This run uses the IHP SG13G2 PDK with a modified .lib file. The gates' delay, capacitance and power values were changed, so the results differ from those of the original IHP SG13G2. The other PDK files (.lef, .gds, wire RC) are unchanged.

===== src/rtl/fetch_unit_pkg.sv =====
// Shared constants, state encoding and small address helpers for the
// instruction fetch stage and its buffer.
package fetch_unit_pkg;

  localparam logic [1:0]  ACC_4W           = 2'b01;
  localparam int          BURST_LEN        = 4;
  localparam int          BEAT_W           = $clog2(BURST_LEN);
  localparam logic [31:0] BURST_BYTES      = 32'(BURST_LEN * 4);
  localparam logic [31:0] DEFAULT_START_PC = 32'h8002_0000;

  typedef enum logic [1:0] {
    ST_IDLE  = 2'b00,
    ST_REQ   = 2'b01,
    ST_BURST = 2'b10,
    ST_DRAIN = 2'b11
  } fetch_state_e;

  typedef struct packed {
    logic [31:0] pc;
    logic [31:0] ins;
  } fetch_entry_t;

  function automatic logic [31:0] word_align(input logic [31:0] addr);
    return addr & ~32'h0000_0003;
  endfunction

  function automatic logic [31:0] beat_pc(input logic [31:0] base,
                                          input logic [BEAT_W-1:0] beat);
    return base + {{(30 - BEAT_W){1'b0}}, beat, 2'b00};
  endfunction

endpackage


===== src/rtl/fetch_unit_fifo.sv =====
// Show-ahead synchronous FIFO for fetched {pc, instruction} pairs.
// The head entry is visible whenever the FIFO is non-empty; flush empties it.
module fetch_unit_fifo #(
  parameter int DEPTH = 8,
  parameter int WIDTH = 64
) (
  input  logic                       clock,
  input  logic                       reset,
  input  logic                       push,
  input  logic [WIDTH-1:0]           push_data,
  input  logic                       pop,
  input  logic                       flush,
  output logic [$clog2(DEPTH):0]     count,
  output logic                       out_valid,
  output logic [WIDTH-1:0]           out_data
);

  localparam int PTR_W = $clog2(DEPTH);
  localparam int CNT_W = PTR_W + 1;

  logic [WIDTH-1:0] mem_q [DEPTH];
  logic [PTR_W-1:0] wr_ptr_q, wr_ptr_d;
  logic [PTR_W-1:0] rd_ptr_q, rd_ptr_d;
  logic [CNT_W-1:0] count_q, count_d;
  logic             do_push_s, do_pop_s;

  // Pointer and occupancy update; a flush discards any push in the same cycle.
  always_comb begin
    do_pop_s  = pop && (count_q != '0);
    do_push_s = push && !flush && ((count_q != CNT_W'(DEPTH)) || do_pop_s);
    wr_ptr_d  = wr_ptr_q;
    rd_ptr_d  = rd_ptr_q;
    count_d   = count_q;
    if (flush) begin
      wr_ptr_d = '0;
      rd_ptr_d = '0;
      count_d  = '0;
    end else begin
      if (do_push_s) begin
        wr_ptr_d = wr_ptr_q + PTR_W'(1);
      end else begin
        wr_ptr_d = wr_ptr_q;
      end
      if (do_pop_s) begin
        rd_ptr_d = rd_ptr_q + PTR_W'(1);
      end else begin
        rd_ptr_d = rd_ptr_q;
      end
      count_d = count_q + CNT_W'(do_push_s) - CNT_W'(do_pop_s);
    end
  end

  always_ff @(posedge clock or posedge reset) begin
    if (reset) begin
      wr_ptr_q <= '0;
      rd_ptr_q <= '0;
      count_q  <= '0;
    end else begin
      wr_ptr_q <= wr_ptr_d;
      rd_ptr_q <= rd_ptr_d;
      count_q  <= count_d;
    end
  end

  // Storage needs no reset: entries are only read while counted as valid.
  always_ff @(posedge clock) begin
    if (do_push_s) begin
      mem_q[wr_ptr_q] <= push_data;
    end
  end

  assign count     = count_q;
  assign out_valid = (count_q != '0);
  assign out_data  = out_valid ? mem_q[rd_ptr_q] : '0;

endmodule


===== src/rtl/fetch_unit.sv =====
// Instruction fetch stage: issues 4-word read bursts, buffers returned words
// with their PCs and hands them to decode; a redirect flushes everything.
module fetch_unit
  import fetch_unit_pkg::*;
#(
  parameter logic [31:0] START_PC  = DEFAULT_START_PC,
  parameter int          BUF_DEPTH = 8
) (
  input  logic        clock,
  input  logic        reset,
  output logic [31:0] mem_address,
  output logic [1:0]  mem_access_size,
  output logic        mem_rw,
  output logic        mem_enable,
  input  logic        mem_busy,
  input  logic [31:0] mem_data_in,
  input  logic        redirect,
  input  logic [31:0] redirect_pc,
  output logic        ins_valid,
  input  logic        ins_ready,
  output logic [31:0] ins_out,
  output logic [31:0] pc_out
);

  localparam int CNT_W = $clog2(BUF_DEPTH) + 1;

  fetch_state_e      state_q, state_d;
  logic [31:0]       fetch_pc_q, fetch_pc_d;
  logic [BEAT_W-1:0] beat_q, beat_d;
  logic              mem_enable_q, mem_enable_d;

  logic              push_s, pop_s, last_beat_s, room_s, head_valid_s;
  logic [31:0]       target_s;
  logic [CNT_W-1:0]  count_s;
  fetch_entry_t      push_entry_s, head_entry_s;

  assign target_s     = word_align(redirect_pc);
  assign last_beat_s  = (beat_q == BEAT_W'(BURST_LEN - 1));
  assign room_s       = (CNT_W'(BUF_DEPTH) - count_s) >= CNT_W'(BURST_LEN);
  assign pop_s        = head_valid_s && ins_ready;
  assign push_entry_s = '{pc: beat_pc(fetch_pc_q, beat_q), ins: mem_data_in};

  // Next-state, fetch PC and beat tracking; a redirect always retargets fetch_pc.
  always_comb begin
    state_d    = state_q;
    fetch_pc_d = fetch_pc_q;
    beat_d     = beat_q;
    push_s     = 1'b0;
    case (state_q)
      ST_IDLE: begin
        if (redirect) begin
          fetch_pc_d = target_s;
          state_d    = ST_REQ;
        end else if (room_s) begin
          state_d = ST_REQ;
        end else begin
          state_d = ST_IDLE;
        end
      end
      ST_REQ: begin
        fetch_pc_d = redirect ? target_s : fetch_pc_q;
        if (!mem_busy) begin
          // Accepted: an already-accepted burst must still be drained on redirect.
          beat_d  = '0;
          state_d = redirect ? ST_DRAIN : ST_BURST;
        end else begin
          state_d = ST_REQ;
        end
      end
      ST_BURST: begin
        if (mem_busy) begin
          push_s = !redirect;
          beat_d = beat_q + BEAT_W'(1);
          if (last_beat_s) begin
            fetch_pc_d = redirect ? target_s : fetch_pc_q + BURST_BYTES;
            state_d    = ST_IDLE;
          end else begin
            fetch_pc_d = redirect ? target_s : fetch_pc_q;
            state_d    = redirect ? ST_DRAIN : ST_BURST;
          end
        end else begin
          fetch_pc_d = redirect ? target_s : fetch_pc_q;
          state_d    = redirect ? ST_DRAIN : ST_BURST;
        end
      end
      ST_DRAIN: begin
        fetch_pc_d = redirect ? target_s : fetch_pc_q;
        if (mem_busy) begin
          beat_d  = beat_q + BEAT_W'(1);
          state_d = last_beat_s ? ST_IDLE : ST_DRAIN;
        end else begin
          state_d = ST_DRAIN;
        end
      end
      default: begin
        state_d = ST_IDLE;
      end
    endcase
    mem_enable_d = (state_d == ST_REQ);
  end

  always_ff @(posedge clock or posedge reset) begin
    if (reset) begin
      state_q      <= ST_IDLE;
      fetch_pc_q   <= START_PC;
      beat_q       <= '0;
      mem_enable_q <= 1'b0;
    end else begin
      state_q      <= state_d;
      fetch_pc_q   <= fetch_pc_d;
      beat_q       <= beat_d;
      mem_enable_q <= mem_enable_d;
    end
  end

  fetch_unit_fifo #(
    .DEPTH (BUF_DEPTH),
    .WIDTH (64)
  ) u_fifo (
    .clock     (clock),
    .reset     (reset),
    .push      (push_s),
    .push_data (push_entry_s),
    .pop       (pop_s),
    .flush     (redirect),
    .count     (count_s),
    .out_valid (head_valid_s),
    .out_data  (head_entry_s)
  );

  // fetch_pc only moves while no request is outstanding, so it doubles as the address.
  assign mem_address     = fetch_pc_q;
  assign mem_access_size = ACC_4W;
  assign mem_rw          = 1'b0;
  assign mem_enable      = mem_enable_q;
  assign ins_valid       = head_valid_s;
  assign ins_out         = head_entry_s.ins;
  assign pc_out          = head_entry_s.pc;

endmodule


===== config.mk =====
export PLATFORM = ihp-sg13g2
export DESIGN_NAME = fetch_unit
export DESIGN_NICKNAME = d
export VERILOG_FILES = /design/src/rtl/fetch_unit_pkg.sv /design/src/rtl/fetch_unit_fifo.sv /design/src/rtl/fetch_unit.sv
export SDC_FILE = /design/constraint.sdc
export NUM_CORES = 1
export LEC_CHECK = 0
export ABC_AREA = 1
export BUFFER_PORTS_ARGS = -buffer_cell sg13g2_buf_4
export CORE_MARGIN = 17
export CORE_UTILIZATION = 55
export DETAILED_ROUTE_END_ITERATION = 8
export LIB_FILES = /design/modified/sg13g2_stdcell_typ_1p20V_25C.lib
export PLACE_DENSITY = 0.78
export SYNTH_ARGS = -nofsm -noshare
export SYNTH_HDL_FRONTEND = slang
export SYNTH_SLANG_ARGS = --single-unit

===== constraint.sdc =====
create_clock -name clock -period 1.5 [get_ports clock]
set_input_delay 0.15 -clock clock [delete_from_list [all_inputs] [get_ports clock]]
set_output_delay 0.15 -clock clock [all_outputs]
set_load 0.01 [all_outputs]

===== ihp-sg13g2_excerpts/config.mk =====
# From ihp-sg13g2/config.mk (excerpt)
# The design's config.mk overrides what is set with ?=.
export DONT_USE_CELLS += \
sg13g2_lgcp_1 \
sg13g2_sighold \
sg13g2_slgcp_1 \
sg13g2_dfrbp_2
export IO_PLACER_V ?= Metal2
export IO_PLACER_H ?= Metal3
export CORE_MARGIN ?= 17.5
export PLACE_DENSITY ?= 0.65
export MIN_ROUTING_LAYER    ?= Metal2
export MAX_ROUTING_LAYER    ?= Metal5

===== ihp-sg13g2_excerpts/tech.lef =====
# From ihp-sg13g2/lef/sg13g2_tech.lef (excerpt)
LAYER Metal2
  TYPE ROUTING ;
  DIRECTION VERTICAL ;
  PITCH 0.48 ;
  WIDTH 0.20 ;
END Metal2
LAYER Metal3
  TYPE ROUTING ;
  DIRECTION HORIZONTAL ;
  PITCH 0.42 ;
  WIDTH 0.20 ;
END Metal3
LAYER Metal4
  TYPE ROUTING ;
  DIRECTION VERTICAL ;
  PITCH 0.48 ;
  WIDTH 0.20 ;
END Metal4
LAYER Metal5
  TYPE ROUTING ;
  DIRECTION HORIZONTAL ;
  PITCH 0.42 ;
  WIDTH 0.20 ;
END Metal5
# From ihp-sg13g2/lef/sg13g2_stdcell.lef (excerpt)
SITE CoreSite
  CLASS CORE ;
  SIZE 0.48 BY 3.78 ;
END CoreSite

===== ihp-sg13g2_excerpts/setRC.tcl =====
# From ihp-sg13g2/setRC.tcl (excerpt)
# Resistance in kohm and capacitance in pF, per um of wire. Final timing uses extracted values instead.
set_layer_rc -layer Metal2 -resistance 2.53519E-03 -capacitance 1.69121E-04
set_layer_rc -layer Metal3 -resistance 1.54329E-03 -capacitance 1.82832E-04
set_layer_rc -layer Metal4 -resistance 6.31424E-04 -capacitance 1.66454E-04
set_layer_rc -layer Metal5 -resistance 6.84051E-04 -capacitance 8.57431E-05
set_wire_rc -signal -resistance 2.07259E-03 -capacitance 1.73072E-04
set_wire_rc -clock -resistance 2.48603E-03 -capacitance 1.44812E-04

===== ihp-sg13g2_excerpts/modified/cells.lib =====
/* Modified .lib (not the original IHP SG13G2 values) */
/* Excerpt of the modified library that the flow read. Cells: for some kinds of gate, the type with
   the most instances after synthesis. It also covers part of the worst setup path after layout.
   Delay tables are given for some arcs of that path, cut to the rows and columns near its slews and
   loads. The other tables are samples, cut to their first index points. Other cells, attributes and
   tables are omitted. */
/* /design/modified/sg13g2_stdcell_typ_1p20V_25C.lib (modified) */
library (sg13g2_stdcell_typ_1p20V_25C) {
  delay_model : table_lookup;
  capacitive_load_unit (1,pf);
  leakage_power_unit : "1pW";
  time_unit : "1ns";
  voltage_unit : "1V";
  nom_voltage : 1.2;
  power_lut_template (POWER_7x7ds1) {
    variable_1 : input_transition_time;
    variable_2 : total_output_net_capacitance;
  }
  lu_table_template (TIMING_DELAY_7x7ds1) {
    variable_1 : input_net_transition;
    variable_2 : total_output_net_capacitance;
  }
  power_lut_template (passive_POWER_7x1ds1) {
    variable_1 : input_transition_time;
  }
  cell (sg13g2_a21oi_1) {
    area : 9.072;
    cell_leakage_power : 159.123;
    pin (Y) {
      direction : "output";
      function : "!((A1*A2)+B1)";
      timing () {
        related_pin : "A1";
        timing_sense : negative_unate;
        timing_type : combinational;
        cell_rise (TIMING_DELAY_7x7ds1) {
          index_1 ("0.0186, 0.0966");
          index_2 ("0.001, 0.0234, 0.039");
          values ( \
            "0.0267388, 0.101861, 0.15318", \
            "0.0414092, 0.120362, 0.171923" \
          );
        }
      }
      internal_power () {
        related_pin : "B1";
        rise_power (POWER_7x7ds1) {
          index_1 ("0.0186, 0.0966, 0.174");
          index_2 ("0.001, 0.0234, 0.039");
          values ( \
            "0.00205045, 0.00245955, 0.00242181", \
            "0.0019961, 0.00223201, 0.00227592", \
            "0.0021369, 0.00216202, 0.00221642" \
          );
        }
      }
    }
    pin (A1) {
      direction : "input";
      capacitance : 0.00268239;
    }
    pin (A2) {
      direction : "input";
      capacitance : 0.00271405;
    }
    pin (B1) {
      direction : "input";
      capacitance : 0.00256168;
    }
  }
  cell (sg13g2_and3_1) {
    area : 12.7008;
    cell_leakage_power : 219.993;
    pin (X) {
      direction : "output";
      function : "(A*B*C)";
      timing () {
        related_pin : "A";
        timing_sense : positive_unate;
        timing_type : combinational;
        cell_rise (TIMING_DELAY_7x7ds1) {
          index_1 ("0.0186, 0.0966, 0.174");
          index_2 ("0.001, 0.0234");
          values ( \
            "0.0647283, 0.119166", \
            "0.087624, 0.142429", \
            "0.104291, 0.160201" \
          );
        }
      }
    }
    pin (A) {
      direction : "input";
      capacitance : 0.00225679;
    }
    pin (B) {
      direction : "input";
      capacitance : 0.00223782;
    }
    pin (C) {
      direction : "input";
      capacitance : 0.00224501;
    }
  }
  cell (sg13g2_buf_1) {
    area : 7.2576;
    cell_leakage_power : 154.444;
    pin (X) {
      direction : "output";
      function : "A";
    }
    pin (A) {
      direction : "input";
      capacitance : 0.00221812;
    }
  }
  cell (sg13g2_buf_2) {
    area : 9.072;
    pin (X) {
      direction : "output";
      function : "A";
      timing () {
        related_pin : "A";
        timing_sense : positive_unate;
        timing_type : combinational;
        cell_fall (TIMING_DELAY_7x7ds1) {
          index_1 ("0.0186, 0.0966, 0.174");
          index_2 ("0.001, 0.0468, 0.078");
          values ( \
            "0.0427334, 0.0857976, 0.110394", \
            "0.0681301, 0.112104, 0.13676", \
            "0.0848274, 0.130135, 0.154898" \
          );
        }
      }
    }
    pin (A) {
      direction : "input";
      capacitance : 0.00256687;
    }
  }
  cell (sg13g2_buf_4) {
    area : 14.5152;
    pin (X) {
      direction : "output";
      function : "A";
      timing () {
        related_pin : "A";
        timing_sense : positive_unate;
        timing_type : combinational;
        cell_rise (TIMING_DELAY_7x7ds1) {
          index_1 ("0.0186, 0.0966");
          index_2 ("0.001, 0.0936");
          values ( \
            "0.0496039, 0.10253", \
            "0.0787934, 0.132548" \
          );
        }
      }
    }
    pin (A) {
      direction : "input";
      capacitance : 0.00362811;
    }
  }
  cell (sg13g2_dfrbpq_1) {
    area : 48.9888;
    cell_leakage_power : 1225.24;
    pin (Q) {
      direction : "output";
      function : "IQ";
      timing () {
        related_pin : "CLK";
        timing_sense : non_unate;
        timing_type : rising_edge;
        cell_rise (TIMING_DELAY_7x7ds1) {
          index_1 ("0.0186, 0.0966, 0.174");
          index_2 ("0.039, 0.0648, 0.108");
          values ( \
            "0.143031, 0.181841, 0.246393", \
            "0.163692, 0.202309, 0.266904", \
            "0.177482, 0.216093, 0.280668" \
          );
        }
      }
    }
    pin (CLK) {
      direction : "input";
      capacitance : 0.00288047;
      internal_power () {
        rise_power (passive_POWER_7x1ds1) {
          index_1 ("0.0186, 0.0966, 0.174");
          values ( \
            "0.00905838, 0.00874161, 0.00876326" \
          );
        }
      }
    }
    pin (D) {
      direction : "input";
      capacitance : 0.0014764;
    }
    pin (RESET_B) {
      direction : "input";
      capacitance : 0.00529013;
    }
    ff (IQ,IQN) {
      clear : "RESET_B'";
      clocked_on : "CLK";
      next_state : "D";
    }
  }
  cell (sg13g2_inv_1) {
    area : 5.4432;
    cell_leakage_power : 156.248;
    pin (Y) {
      direction : "output";
      function : "!(A)";
      timing () {
        related_pin : "A";
        timing_sense : negative_unate;
        timing_type : combinational;
        cell_fall (TIMING_DELAY_7x7ds1) {
          index_1 ("0.0966, 0.174");
          index_2 ("0.0234, 0.039, 0.0648");
          values ( \
            "0.065996, 0.0870699, 0.11965", \
            "0.0850612, 0.109856, 0.14552" \
          );
        }
      }
    }
    pin (A) {
      direction : "input";
      capacitance : 0.00240866;
    }
  }
  cell (sg13g2_mux2_1) {
    area : 18.144;
    cell_leakage_power : 453.264;
    pin (X) {
      direction : "output";
      function : "(!S*A0)+(S*A1)";
      timing () {
        related_pin : "A0";
        timing_sense : positive_unate;
        timing_type : combinational;
        cell_rise (TIMING_DELAY_7x7ds1) {
          index_1 ("0.0186, 0.0966");
          index_2 ("0.001, 0.0234");
          values ( \
            "0.0474351, 0.0898365", \
            "0.068758, 0.111359" \
          );
        }
      }
    }
    pin (A0) {
      direction : "input";
      capacitance : 0.00266933;
    }
    pin (A1) {
      direction : "input";
      capacitance : 0.00276923;
    }
    pin (S) {
      direction : "input";
      capacitance : 0.0048483;
    }
  }
  cell (sg13g2_nand2_1) {
    area : 7.2576;
    cell_leakage_power : 159.241;
    pin (Y) {
      direction : "output";
      function : "!(A*B)";
      timing () {
        related_pin : "A";
        timing_sense : negative_unate;
        timing_type : combinational;
        cell_rise (TIMING_DELAY_7x7ds1) {
          index_1 ("0.0186, 0.0966");
          index_2 ("0.001, 0.0234");
          values ( \
            "0.0195375, 0.0746999", \
            "0.0375868, 0.111381" \
          );
        }
      }
    }
    pin (A) {
      direction : "input";
      capacitance : 0.00294365;
    }
    pin (B) {
      direction : "input";
      capacitance : 0.00303768;
    }
  }
  cell (sg13g2_nor2_1) {
    area : 7.2576;
    cell_leakage_power : 202.333;
    pin (Y) {
      direction : "output";
      function : "!(A+B)";
      internal_power () {
        related_pin : "B";
        rise_power (POWER_7x7ds1) {
          index_1 ("0.0186, 0.0966");
          index_2 ("0.001, 0.0234");
          values ( \
            "0.00161027, 0.00191146", \
            "0.00155014, 0.00172886" \
          );
        }
      }
    }
    pin (A) {
      direction : "input";
      capacitance : 0.00322312;
    }
    pin (B) {
      direction : "input";
      capacitance : 0.0030942;
    }
  }
  cell (sg13g2_nor3_1) {
    area : 9.072;
    pin (Y) {
      direction : "output";
      function : "!(A+B+C)";
      timing () {
        related_pin : "C";
        timing_sense : negative_unate;
        timing_type : combinational;
        cell_fall (TIMING_DELAY_7x7ds1) {
          index_1 ("0.0186, 0.0966");
          index_2 ("0.001, 0.0234");
          values ( \
            "0.0133639, 0.0410519", \
            "0.0265571, 0.0668881" \
          );
        }
      }
    }
    pin (A) {
      direction : "input";
      capacitance : 0.00319164;
    }
    pin (B) {
      direction : "input";
      capacitance : 0.0032036;
    }
    pin (C) {
      direction : "input";
      capacitance : 0.00307269;
    }
  }
  cell (sg13g2_o21ai_1) {
    area : 9.072;
    cell_leakage_power : 243.149;
    pin (Y) {
      direction : "output";
      function : "!((A1+A2)*B1)";
      timing () {
        related_pin : "A1";
        timing_sense : negative_unate;
        timing_type : combinational;
        cell_rise (TIMING_DELAY_7x7ds1) {
          index_1 ("0.0186, 0.0966");
          index_2 ("0.001, 0.0234");
          values ( \
            "0.0494627, 0.165484", \
            "0.0705577, 0.189464" \
          );
        }
      }
    }
    pin (A1) {
      direction : "input";
      capacitance : 0.00296696;
    }
    pin (A2) {
      direction : "input";
      capacitance : 0.00293973;
    }
    pin (B1) {
      direction : "input";
      capacitance : 0.00282447;
    }
  }
  cell (sg13g2_or3_1) {
    area : 12.7008;
    cell_leakage_power : 190.2;
    pin (X) {
      direction : "output";
      function : "(A+B+C)";
      timing () {
        related_pin : "A";
        timing_sense : positive_unate;
        timing_type : combinational;
        cell_rise (TIMING_DELAY_7x7ds1) {
          index_1 ("0.0186, 0.0966, 0.174");
          index_2 ("0.001, 0.0234, 0.039");
          values ( \
            "0.0374427, 0.0766743, 0.102026", \
            "0.0611564, 0.100617, 0.125945", \
            "0.0772786, 0.117372, 0.142679" \
          );
        }
      }
    }
    pin (A) {
      direction : "input";
      capacitance : 0.00225698;
    }
    pin (B) {
      direction : "input";
      capacitance : 0.00219904;
    }
    pin (C) {
      direction : "input";
      capacitance : 0.00209068;
    }
  }
  cell (sg13g2_tiehi) {
    area : 7.2576;
    cell_leakage_power : 124.261;
    pin (L_HI) {
      direction : "output";
      function : "1";
    }
  }
  cell (sg13g2_xnor2_1) {
    area : 14.5152;
    cell_leakage_power : 488.865;
    pin (Y) {
      direction : "output";
      function : "!(A^B)";
      timing () {
        related_pin : "A";
        timing_sense : non_unate;
        timing_type : combinational;
        cell_rise (TIMING_DELAY_7x7ds1) {
          index_1 ("0.0186, 0.0966, 0.174");
          index_2 ("0.001, 0.0234");
          values ( \
            "0.0500444, 0.171502", \
            "0.0753828, 0.201096", \
            "0.0911234, 0.226658" \
          );
        }
      }
    }
    pin (A) {
      direction : "input";
      capacitance : 0.00567801;
    }
    pin (B) {
      direction : "input";
      capacitance : 0.00513919;
    }
  }
}

(results with the modified .lib)
* Word level (Yosys, flattened, before mapping)
Memory sizes are Yosys's and may differ from the RTL's.
Cells that the tools add are included.
W data, S select, Z words.
** Word-level totals
- Register bits after elaboration :: 47
- Bits in writable memories :: 512
- Output and inout bits :: 101
- Memories kept :: 1
** Cells by class
- Add/subtract/negate cells :: 8
- Order comparisons :: 1
- Equal/unequal tests :: 8
- Multiplexer cells :: 27
- Reductions and logical operators :: 14
** Memories
- u_fifo.mem_q :: depth 8, width 64, read ports 1, clocked after Yosys merged registers in 0, write ports 1, line fetch_unit_fifo.sv:21 : logic [WIDTH-1:0] mem_q [DEPTH];
** Operator list (number)
- $mux W32 :: 4
- $mux W64 :: 1
- $pmux W32 S2 :: 1
- $add A32 B4 Y32 :: 1
- $add A32 B5 Y32 const B :: 1
- $mux W2 :: 7
- $mux W3 :: 4
- $pmux W2 S4 :: 1
- $mux W1 :: 7
- $add A3 B1 Y3 const B :: 2
- $eq A2 B2 Y1 const B :: 3
- $reduce_bool A2 Y1 :: 3
- $add A4 B1 Y4 :: 1
- $eq A2 B1 Y1 const B :: 2
- $ge A4 B3 Y1 const B :: 1
- $logic_and A1 B1 Y1 :: 4
- $mux W4 :: 1
- $ne A4 B4 Y1 const B :: 1
- $pmux W2 S2 :: 1
- $reduce_bool A4 Y1 :: 1
- $sub A4 B1 Y4 :: 1
- $sub A4 B4 Y4 const A :: 1
- $reduce_and A3 Y1 :: 1
- $reduce_or A3 Y1 :: 1
- 7 further kinds :: 7

* Logic depth before layout (Yosys ltp)
- Depth in word-level cells :: 8
- Depth in mapped cells :: 15

* Modules after synthesis
Synthesis repeated with hierarchy kept, for this count alone.
** Second synthesis, totals
- Cells, all modules :: 3191
- Area total of the unflattened synthesis :: 56031.9 um^2
** By module, submodules not included
- fetch_unit_fifo :: instances 1, cells each 2728, area an instance 50612.8 um^2
- fetch_unit :: instances 1, cells each 463, area an instance 5419.1 um^2

* Worst setup path before layout
Ideal clock, no wire load.
- Path kind :: reg-to-reg
- From :: register fetch_pc_q[7] (netlist: mem_address[7])
- To :: memory u_fifo.mem_q[0][44]
- Arrival time :: 0.691 ns
- Data required time :: 1.438 ns
- Path slack :: 0.747 ns
- Stages on the path, launching flop included :: 12
- Cells stage by stage :: dfrbpq_1 > buf_8 > inv_2 > nor3_2 > nand2_2 > buf_4 > nor2_1 > inv_2 > nor3_1 > xor2_1 > buf_4 > mux2_1
** Between the ends
- Cells in the longest elaborated chain, start to end :: 1
** Ends and longest elaborated chain
- start, declared :: line fetch_unit.sv:28 : logic [31:0] fetch_pc_q, fetch_pc_d;
- start signal, assigned :: line fetch_unit.sv:110 : fetch_pc_q <= fetch_pc_d;
- $add A32 B4 Y32 :: line fetch_unit_pkg.sv:29 : return base + {{(30 - BEAT_W){1'b0}}, beat, 2'b00};
- end, declared :: line fetch_unit_fifo.sv:21
Every way passes these cells.

* Worst setup path in the final report
- From :: register u_fifo.rd_ptr_q[0]
- To :: output pc_out[16]
** Between the ends
- Cells in the longest elaborated chain, start to end :: 2
** Ends and longest elaborated chain
- start, declared :: line fetch_unit_fifo.sv:23 : logic [PTR_W-1:0] rd_ptr_q, rd_ptr_d;
- start signal, assigned :: line fetch_unit_fifo.sv:60 : rd_ptr_q <= rd_ptr_d;
- $mem_v2 Z8 W64
- $mux W64 :: line fetch_unit_fifo.sv:74 : assign out_data = out_valid ? mem_q[rd_ptr_q] : '0;
- end, declared :: line fetch_unit.sv:22 : output logic [31:0] pc_out
Every way passes these cells.

* Use of the excerpt's cells after synthesis
** Instances and area
- nor2_1 :: number 1111, area 8063.2 um^2
- dfrbpq_1 :: number 559, area 27384.7 um^2
- a21oi_1 :: number 514, area 4663.0 um^2
- nor3_1 :: number 475, area 4309.2 um^2
- inv_1 :: number 171, area 930.8 um^2
- buf_1 :: number 124, area 899.9 um^2
- buf_4 :: number 57, area 827.4 um^2
- buf_2 :: number 49, area 444.5 um^2
- mux2_1 :: number 24, area 435.5 um^2
- o21ai_1 :: number 18, area 163.3 um^2
- nand2_1 :: number 16, area 116.1 um^2
- xnor2_1 :: number 13, area 188.7 um^2
- or3_1 :: number 7, area 88.9 um^2
- and3_1 :: number 1, area 12.7 um^2
- tiehi :: number 1, area 7.3 um^2
- other types (20) :: number 209, area 2997.1 um^2
- all cells :: number 3349, area 51532.3 um^2

* Worst setup path after layout, arc by arc
Extracted parasitics: loads include the wires, and delays are computed at the effective capacitance, not at the whole load.
** Start of the path
- Path kind :: reg-to-output
- Launch clock arrival :: 0.2211 ns
** Arc by arc
- dfrbpq_1 :: arc CLK->Q, edges rise->rise, input wire delay 0.0000 ns, input transition 0.0167 ns, load 0.0558 pF, cell delay 0.1670 ns, output arrival 0.3881 ns
- inv_1 :: arc A->Y, edges rise->fall, input wire delay 0.0013 ns, input transition 0.1245 ns, load 0.0574 pF, cell delay 0.1184 ns, output arrival 0.5078 ns
- buf_2 :: arc A->X, edges fall->fall, input wire delay 0.0003 ns, input transition 0.1058 ns, load 0.0460 pF, cell delay 0.1121 ns, output arrival 0.6202 ns
- buf_2 :: arc A->X, edges fall->fall, input wire delay 0.0020 ns, input transition 0.0587 ns, load 0.0553 pF, cell delay 0.1045 ns, output arrival 0.7268 ns
- buf_1 :: arc A->X, edges fall->fall, input wire delay 0.0024 ns, input transition 0.0659 ns, load 0.0497 pF, cell delay 0.1307 ns, output arrival 0.8599 ns
- buf_1 :: arc A->X, edges fall->fall, input wire delay 0.0004 ns, input transition 0.1106 ns, load 0.0167 pF, cell delay 0.0903 ns, output arrival 0.9506 ns
- nor3_1 :: arc A->Y, edges fall->rise, input wire delay 0.0001 ns, input transition 0.0430 ns, load 0.0049 pF, cell delay 0.0667 ns, output arrival 1.0174 ns
- nor3_1 :: arc C->Y, edges rise->fall, input wire delay 0.0000 ns, input transition 0.0548 ns, load 0.0046 pF, cell delay 0.0248 ns, output arrival 1.0423 ns
- nor3_1 :: arc B->Y, edges fall->rise, input wire delay 0.0000 ns, input transition 0.0254 ns, load 0.0064 pF, cell delay 0.0681 ns, output arrival 1.1104 ns
- buf_4 :: arc A->X, edges rise->rise, input wire delay 0.0001 ns, input transition 0.0659 ns, load 0.0135 pF, cell delay 0.0745 ns, output arrival 1.1850 ns
** End of the path
- Arrival time :: 1.1852 ns
- Data required time :: 1.3500 ns
- Path slack :: 0.1648 ns

(results with the modified .lib)
==> metrics <==
status=complete, but fails checks; failing checks=max-fanout violations; layout net count=4310; highest-delay cell along the critical path=dfrbpq_1; CP Depth=9; Global Route Usage Sum=11.6%; sequential area share after synthesis=53.1%; clock sink total=559; H-tree levels=4; wire length on Metal2=53.4 mm; Bufs and invs on worst path=6; tap cells=0; final setup TNS=0 ns; routed vias/inst=5.69; RSZ-0062 raised after global routing=false; worst path cell trace=inv_1, buf_2, buf_2, buf_1, buf_1, nor3_1, nor3_1, nor3_1, buf_4; initial core utilization=55.7%; worst-case reg-to-reg path depth=12; Horiz. Die Dim=340 um; Post-Syn Area=0.0515 mm2; post-synthesis cell count=3349; pin count of the biggest net entering global routing=17; number of global-route vias before repair=24594; Detailed Place HPWL=77.3 mm; Worst-Margin Slew=0.447 ns; Max Slew Vio Count=0; area of the die=0.116 mm2; CP Launch Type=flop; Max Buffers Root-to-Sink=3; Area Overhead vs Synth=20.5%; synthesis-stage register bit count=559; clock slew at reported path FFs=0.02 ns; Metal3 WL=46.2 mm; Setup crit end kind=output pin; Chip Height=340 um; routed via count=24165; GRT overflow=0; Final min period=1.34 ns; Critical Path RT=1.35 ns; Final ANT Viol Nets=0; power density cells=614 mW/mm2; first-pass GRT wire length=163 mm; relative slew slack=82.2%; max-cap violations=0; CP Capture Point=pc_out[16]; worst hold slack=0.0507 ns; Critical Path Max Stage Delay=0.17 ns; max-fanout violation count=1; Synthesis Warnings=1; setup violators final=0; distinct cell type count after synthesis=35; Routed Metal4 length=3.59 mm; first-iteration detailed-routing DRC count=1215; Peak VDD IR=11700 uV; drt first pass iters=5; top_reg_cell synth=dfrbpq_1; core footprint=0.0925 mm2; Num CTS Buffers=87; row cnt=80; initial antenna violation count=0; syn_area_per_cell=15.4 um2; fin crit share=89.0%; gp weighted congestion=0.523; Leak=4730 nW; FF-to-FF Start=state_q[1]; I/O Pins=170; residual DRC count=0; Clk Latency, worst-skew pair=0.22 ns; wire per inst=24.3 um; diode count=0; Port-buffer cells=164; CP dominant cell by count=nor3_1; CTS tree=done; RR Endpoint=u_fifo.mem_q[2][14]; Worst Path Class, Setup=flop to output pin; Fmax achieved=749 MHz; final hold vios=0; drt total wl=103 mm; CP max FO=8; Crit. Startpoint=u_fifo.rd_ptr_q[0]; share of layout cells above drive strength 1=9.22%; fin util=67.2%; Top delay family on crit path=buffers and inverters; clock root cell=buf_16; Worst Skew=0.0127 ns; CP arrival=1.19 ns; Hold Crit Class=input port to flop; Reg2Reg Setup Slack=0.34 ns
## cells in the mapped netlist (3+ instances only)
cell type  count  share of area (%)
nor4_1         9               0.19
mux2_1        24               0.85
a21o_1         3              0.074
nor3_2         7               0.22
buf_8         53                2.4
buf_1        124                1.7
buf_2         49               0.86
o21ai_1       18               0.32
xnor2_1       13               0.37
buf_4         57                1.6
nor2_1      1111                 16
dfrbpq_1     559                 53
inv_4          9               0.19
or3_1          7               0.17
a221oi_1      16               0.45
inv_2         17               0.24
nor2_2        15               0.32
a21oi_1      514                9.0
nand2_2       10               0.21
a22oi_1        7               0.15
nand3_1        6               0.11
nand2_1       16               0.23
nor3_1       475                8.4
nor4_2         4               0.17
a21oi_2       10               0.28
nor2b_1       36               0.63
inv_1        171                1.8
## timing repair
| item | CTS | global route |
|---|---|---|
| hold buffers | 23 | 0 |
| endpoints found under the hold margin | 23 | 0 |
| endpoints found under the setup margin | 0 | 2 |
| gates resized for setup | 0 | 1 |
| setup buffers | 0 | 0 |
## logic make-up (layout without fill, tap and decap cells)
kind of cell              Yosys count  in the layout  share of synthesized area, %
AOI/OAI and AO/OA                 568            568                          10.3
xor gates and xnor gates           15             15                         0.423
buffers and inverters             480            868                          8.88
DFF                               559            559                          53.1
muxes                              24             24                         0.845
other                               2            515                        0.0282
and+or+nand+nor                  1701           1701                          26.4
## per-layer routing
layer   vias to the layer above  GRT usage [%]  share of wire [%]
Metal1                    12688              -                  -
Metal4                        2          0.179                3.5
Metal3                      559           19.1                 45
Metal5                        -              0             0.0019
Metal2                    10916           28.1                 52
## cells in the final DEF (no fill, tap or decap), types with 13 or more instances in the layout
| cell | n |
|---|---|
| a21oi_1 | 514 |
| nand2_1 | 16 |
| mux2_1 | 24 |
| dlygate4sd3_1 | 23 |
| o21ai_1 | 18 |
| buf_2 | 39 |
| buf_4 | 173 |
| xnor2_1 | 13 |
| nor2b_1 | 36 |
| a221oi_1 | 16 |
| buf_1 | 329 |
| dfrbpq_1 | 559 |
| nor2_2 | 15 |
| nor2_1 | 1111 |
| nor3_1 | 475 |
| inv_2 | 17 |
| inv_1 | 171 |
| tiehi | 513 |
| buf_16 | 97 |
## worst min-delay path, stage by stage
cell	delay [ns]
buf_4	0.04
a221oi_1	0.03
inv_1	0.01
## flip-flops by register name, indices dropped and copies added, names as in the netlist
signal	cells
u_fifo.count	4
u_fifo.wr_ptr_q	3
beat_q	2
mem_address	32
mem_enable	1
u_fifo.rd_ptr_q	3
u_fifo.mem_q	512
state_q	2
## layout make-up
cell class	instances	area [um2]
Clock buffer	98	4410
Fill cell	4534	30400
Inverter	197	1150
Multi-Input combinational cell	2308	19600
Sequential cell	559	27400
Tie cell	515	3740
Timing Repair Buffer	573	5860
## how the worst min path moves through the flow
stage	from	end	slack (ns)	cells past startpoint
finish	redirect_pc[13]	mem_address[13]	0.05	3
global route	mem_data_in[10]	u_fifo.mem_q[2][10]	0.004	3
CTS	redirect_pc[13]	mem_address[13]	0.004	3
detailed placement	mem_address[0]	mem_address[0]	0.15	2
global placement	mem_address[0]	mem_address[0]	0.14	2
floorplan	u_fifo.mem_q[1][44]	u_fifo.mem_q[1][44]	0.14	2
## power by group
part           internal (mW)  total [mW]  switching, mW
registers               18.2        18.8          0.584
clock network           7.92        12.5           4.63
logic                   2.56        6.81           4.25
total                   28.7        38.1           9.46
## through the flow
| step | instance area, um2 | setup WS (ns) | cells | power, mW |
|---|---|---|---|---|
| 2_1_floorplan | 55300 | 0.747 | 3862 | 22.4 |
| 4_1_cts | 62100 | 0.111 | 4250 | 38.3 |
| 3_3_place_gp | 57300 | 0.197 | 4129 | 25.5 |
| 5_1_grt | 62100 | 0.00161 | 4250 | 39.7 |
| 3_5_place_dp | 57300 | 0.190 | 4129 | 25.7 |
| 6_report | 62100 | 0.165 | 4250 | 38.1 |
No activity file was read; power rests on OpenSTA's default activity.
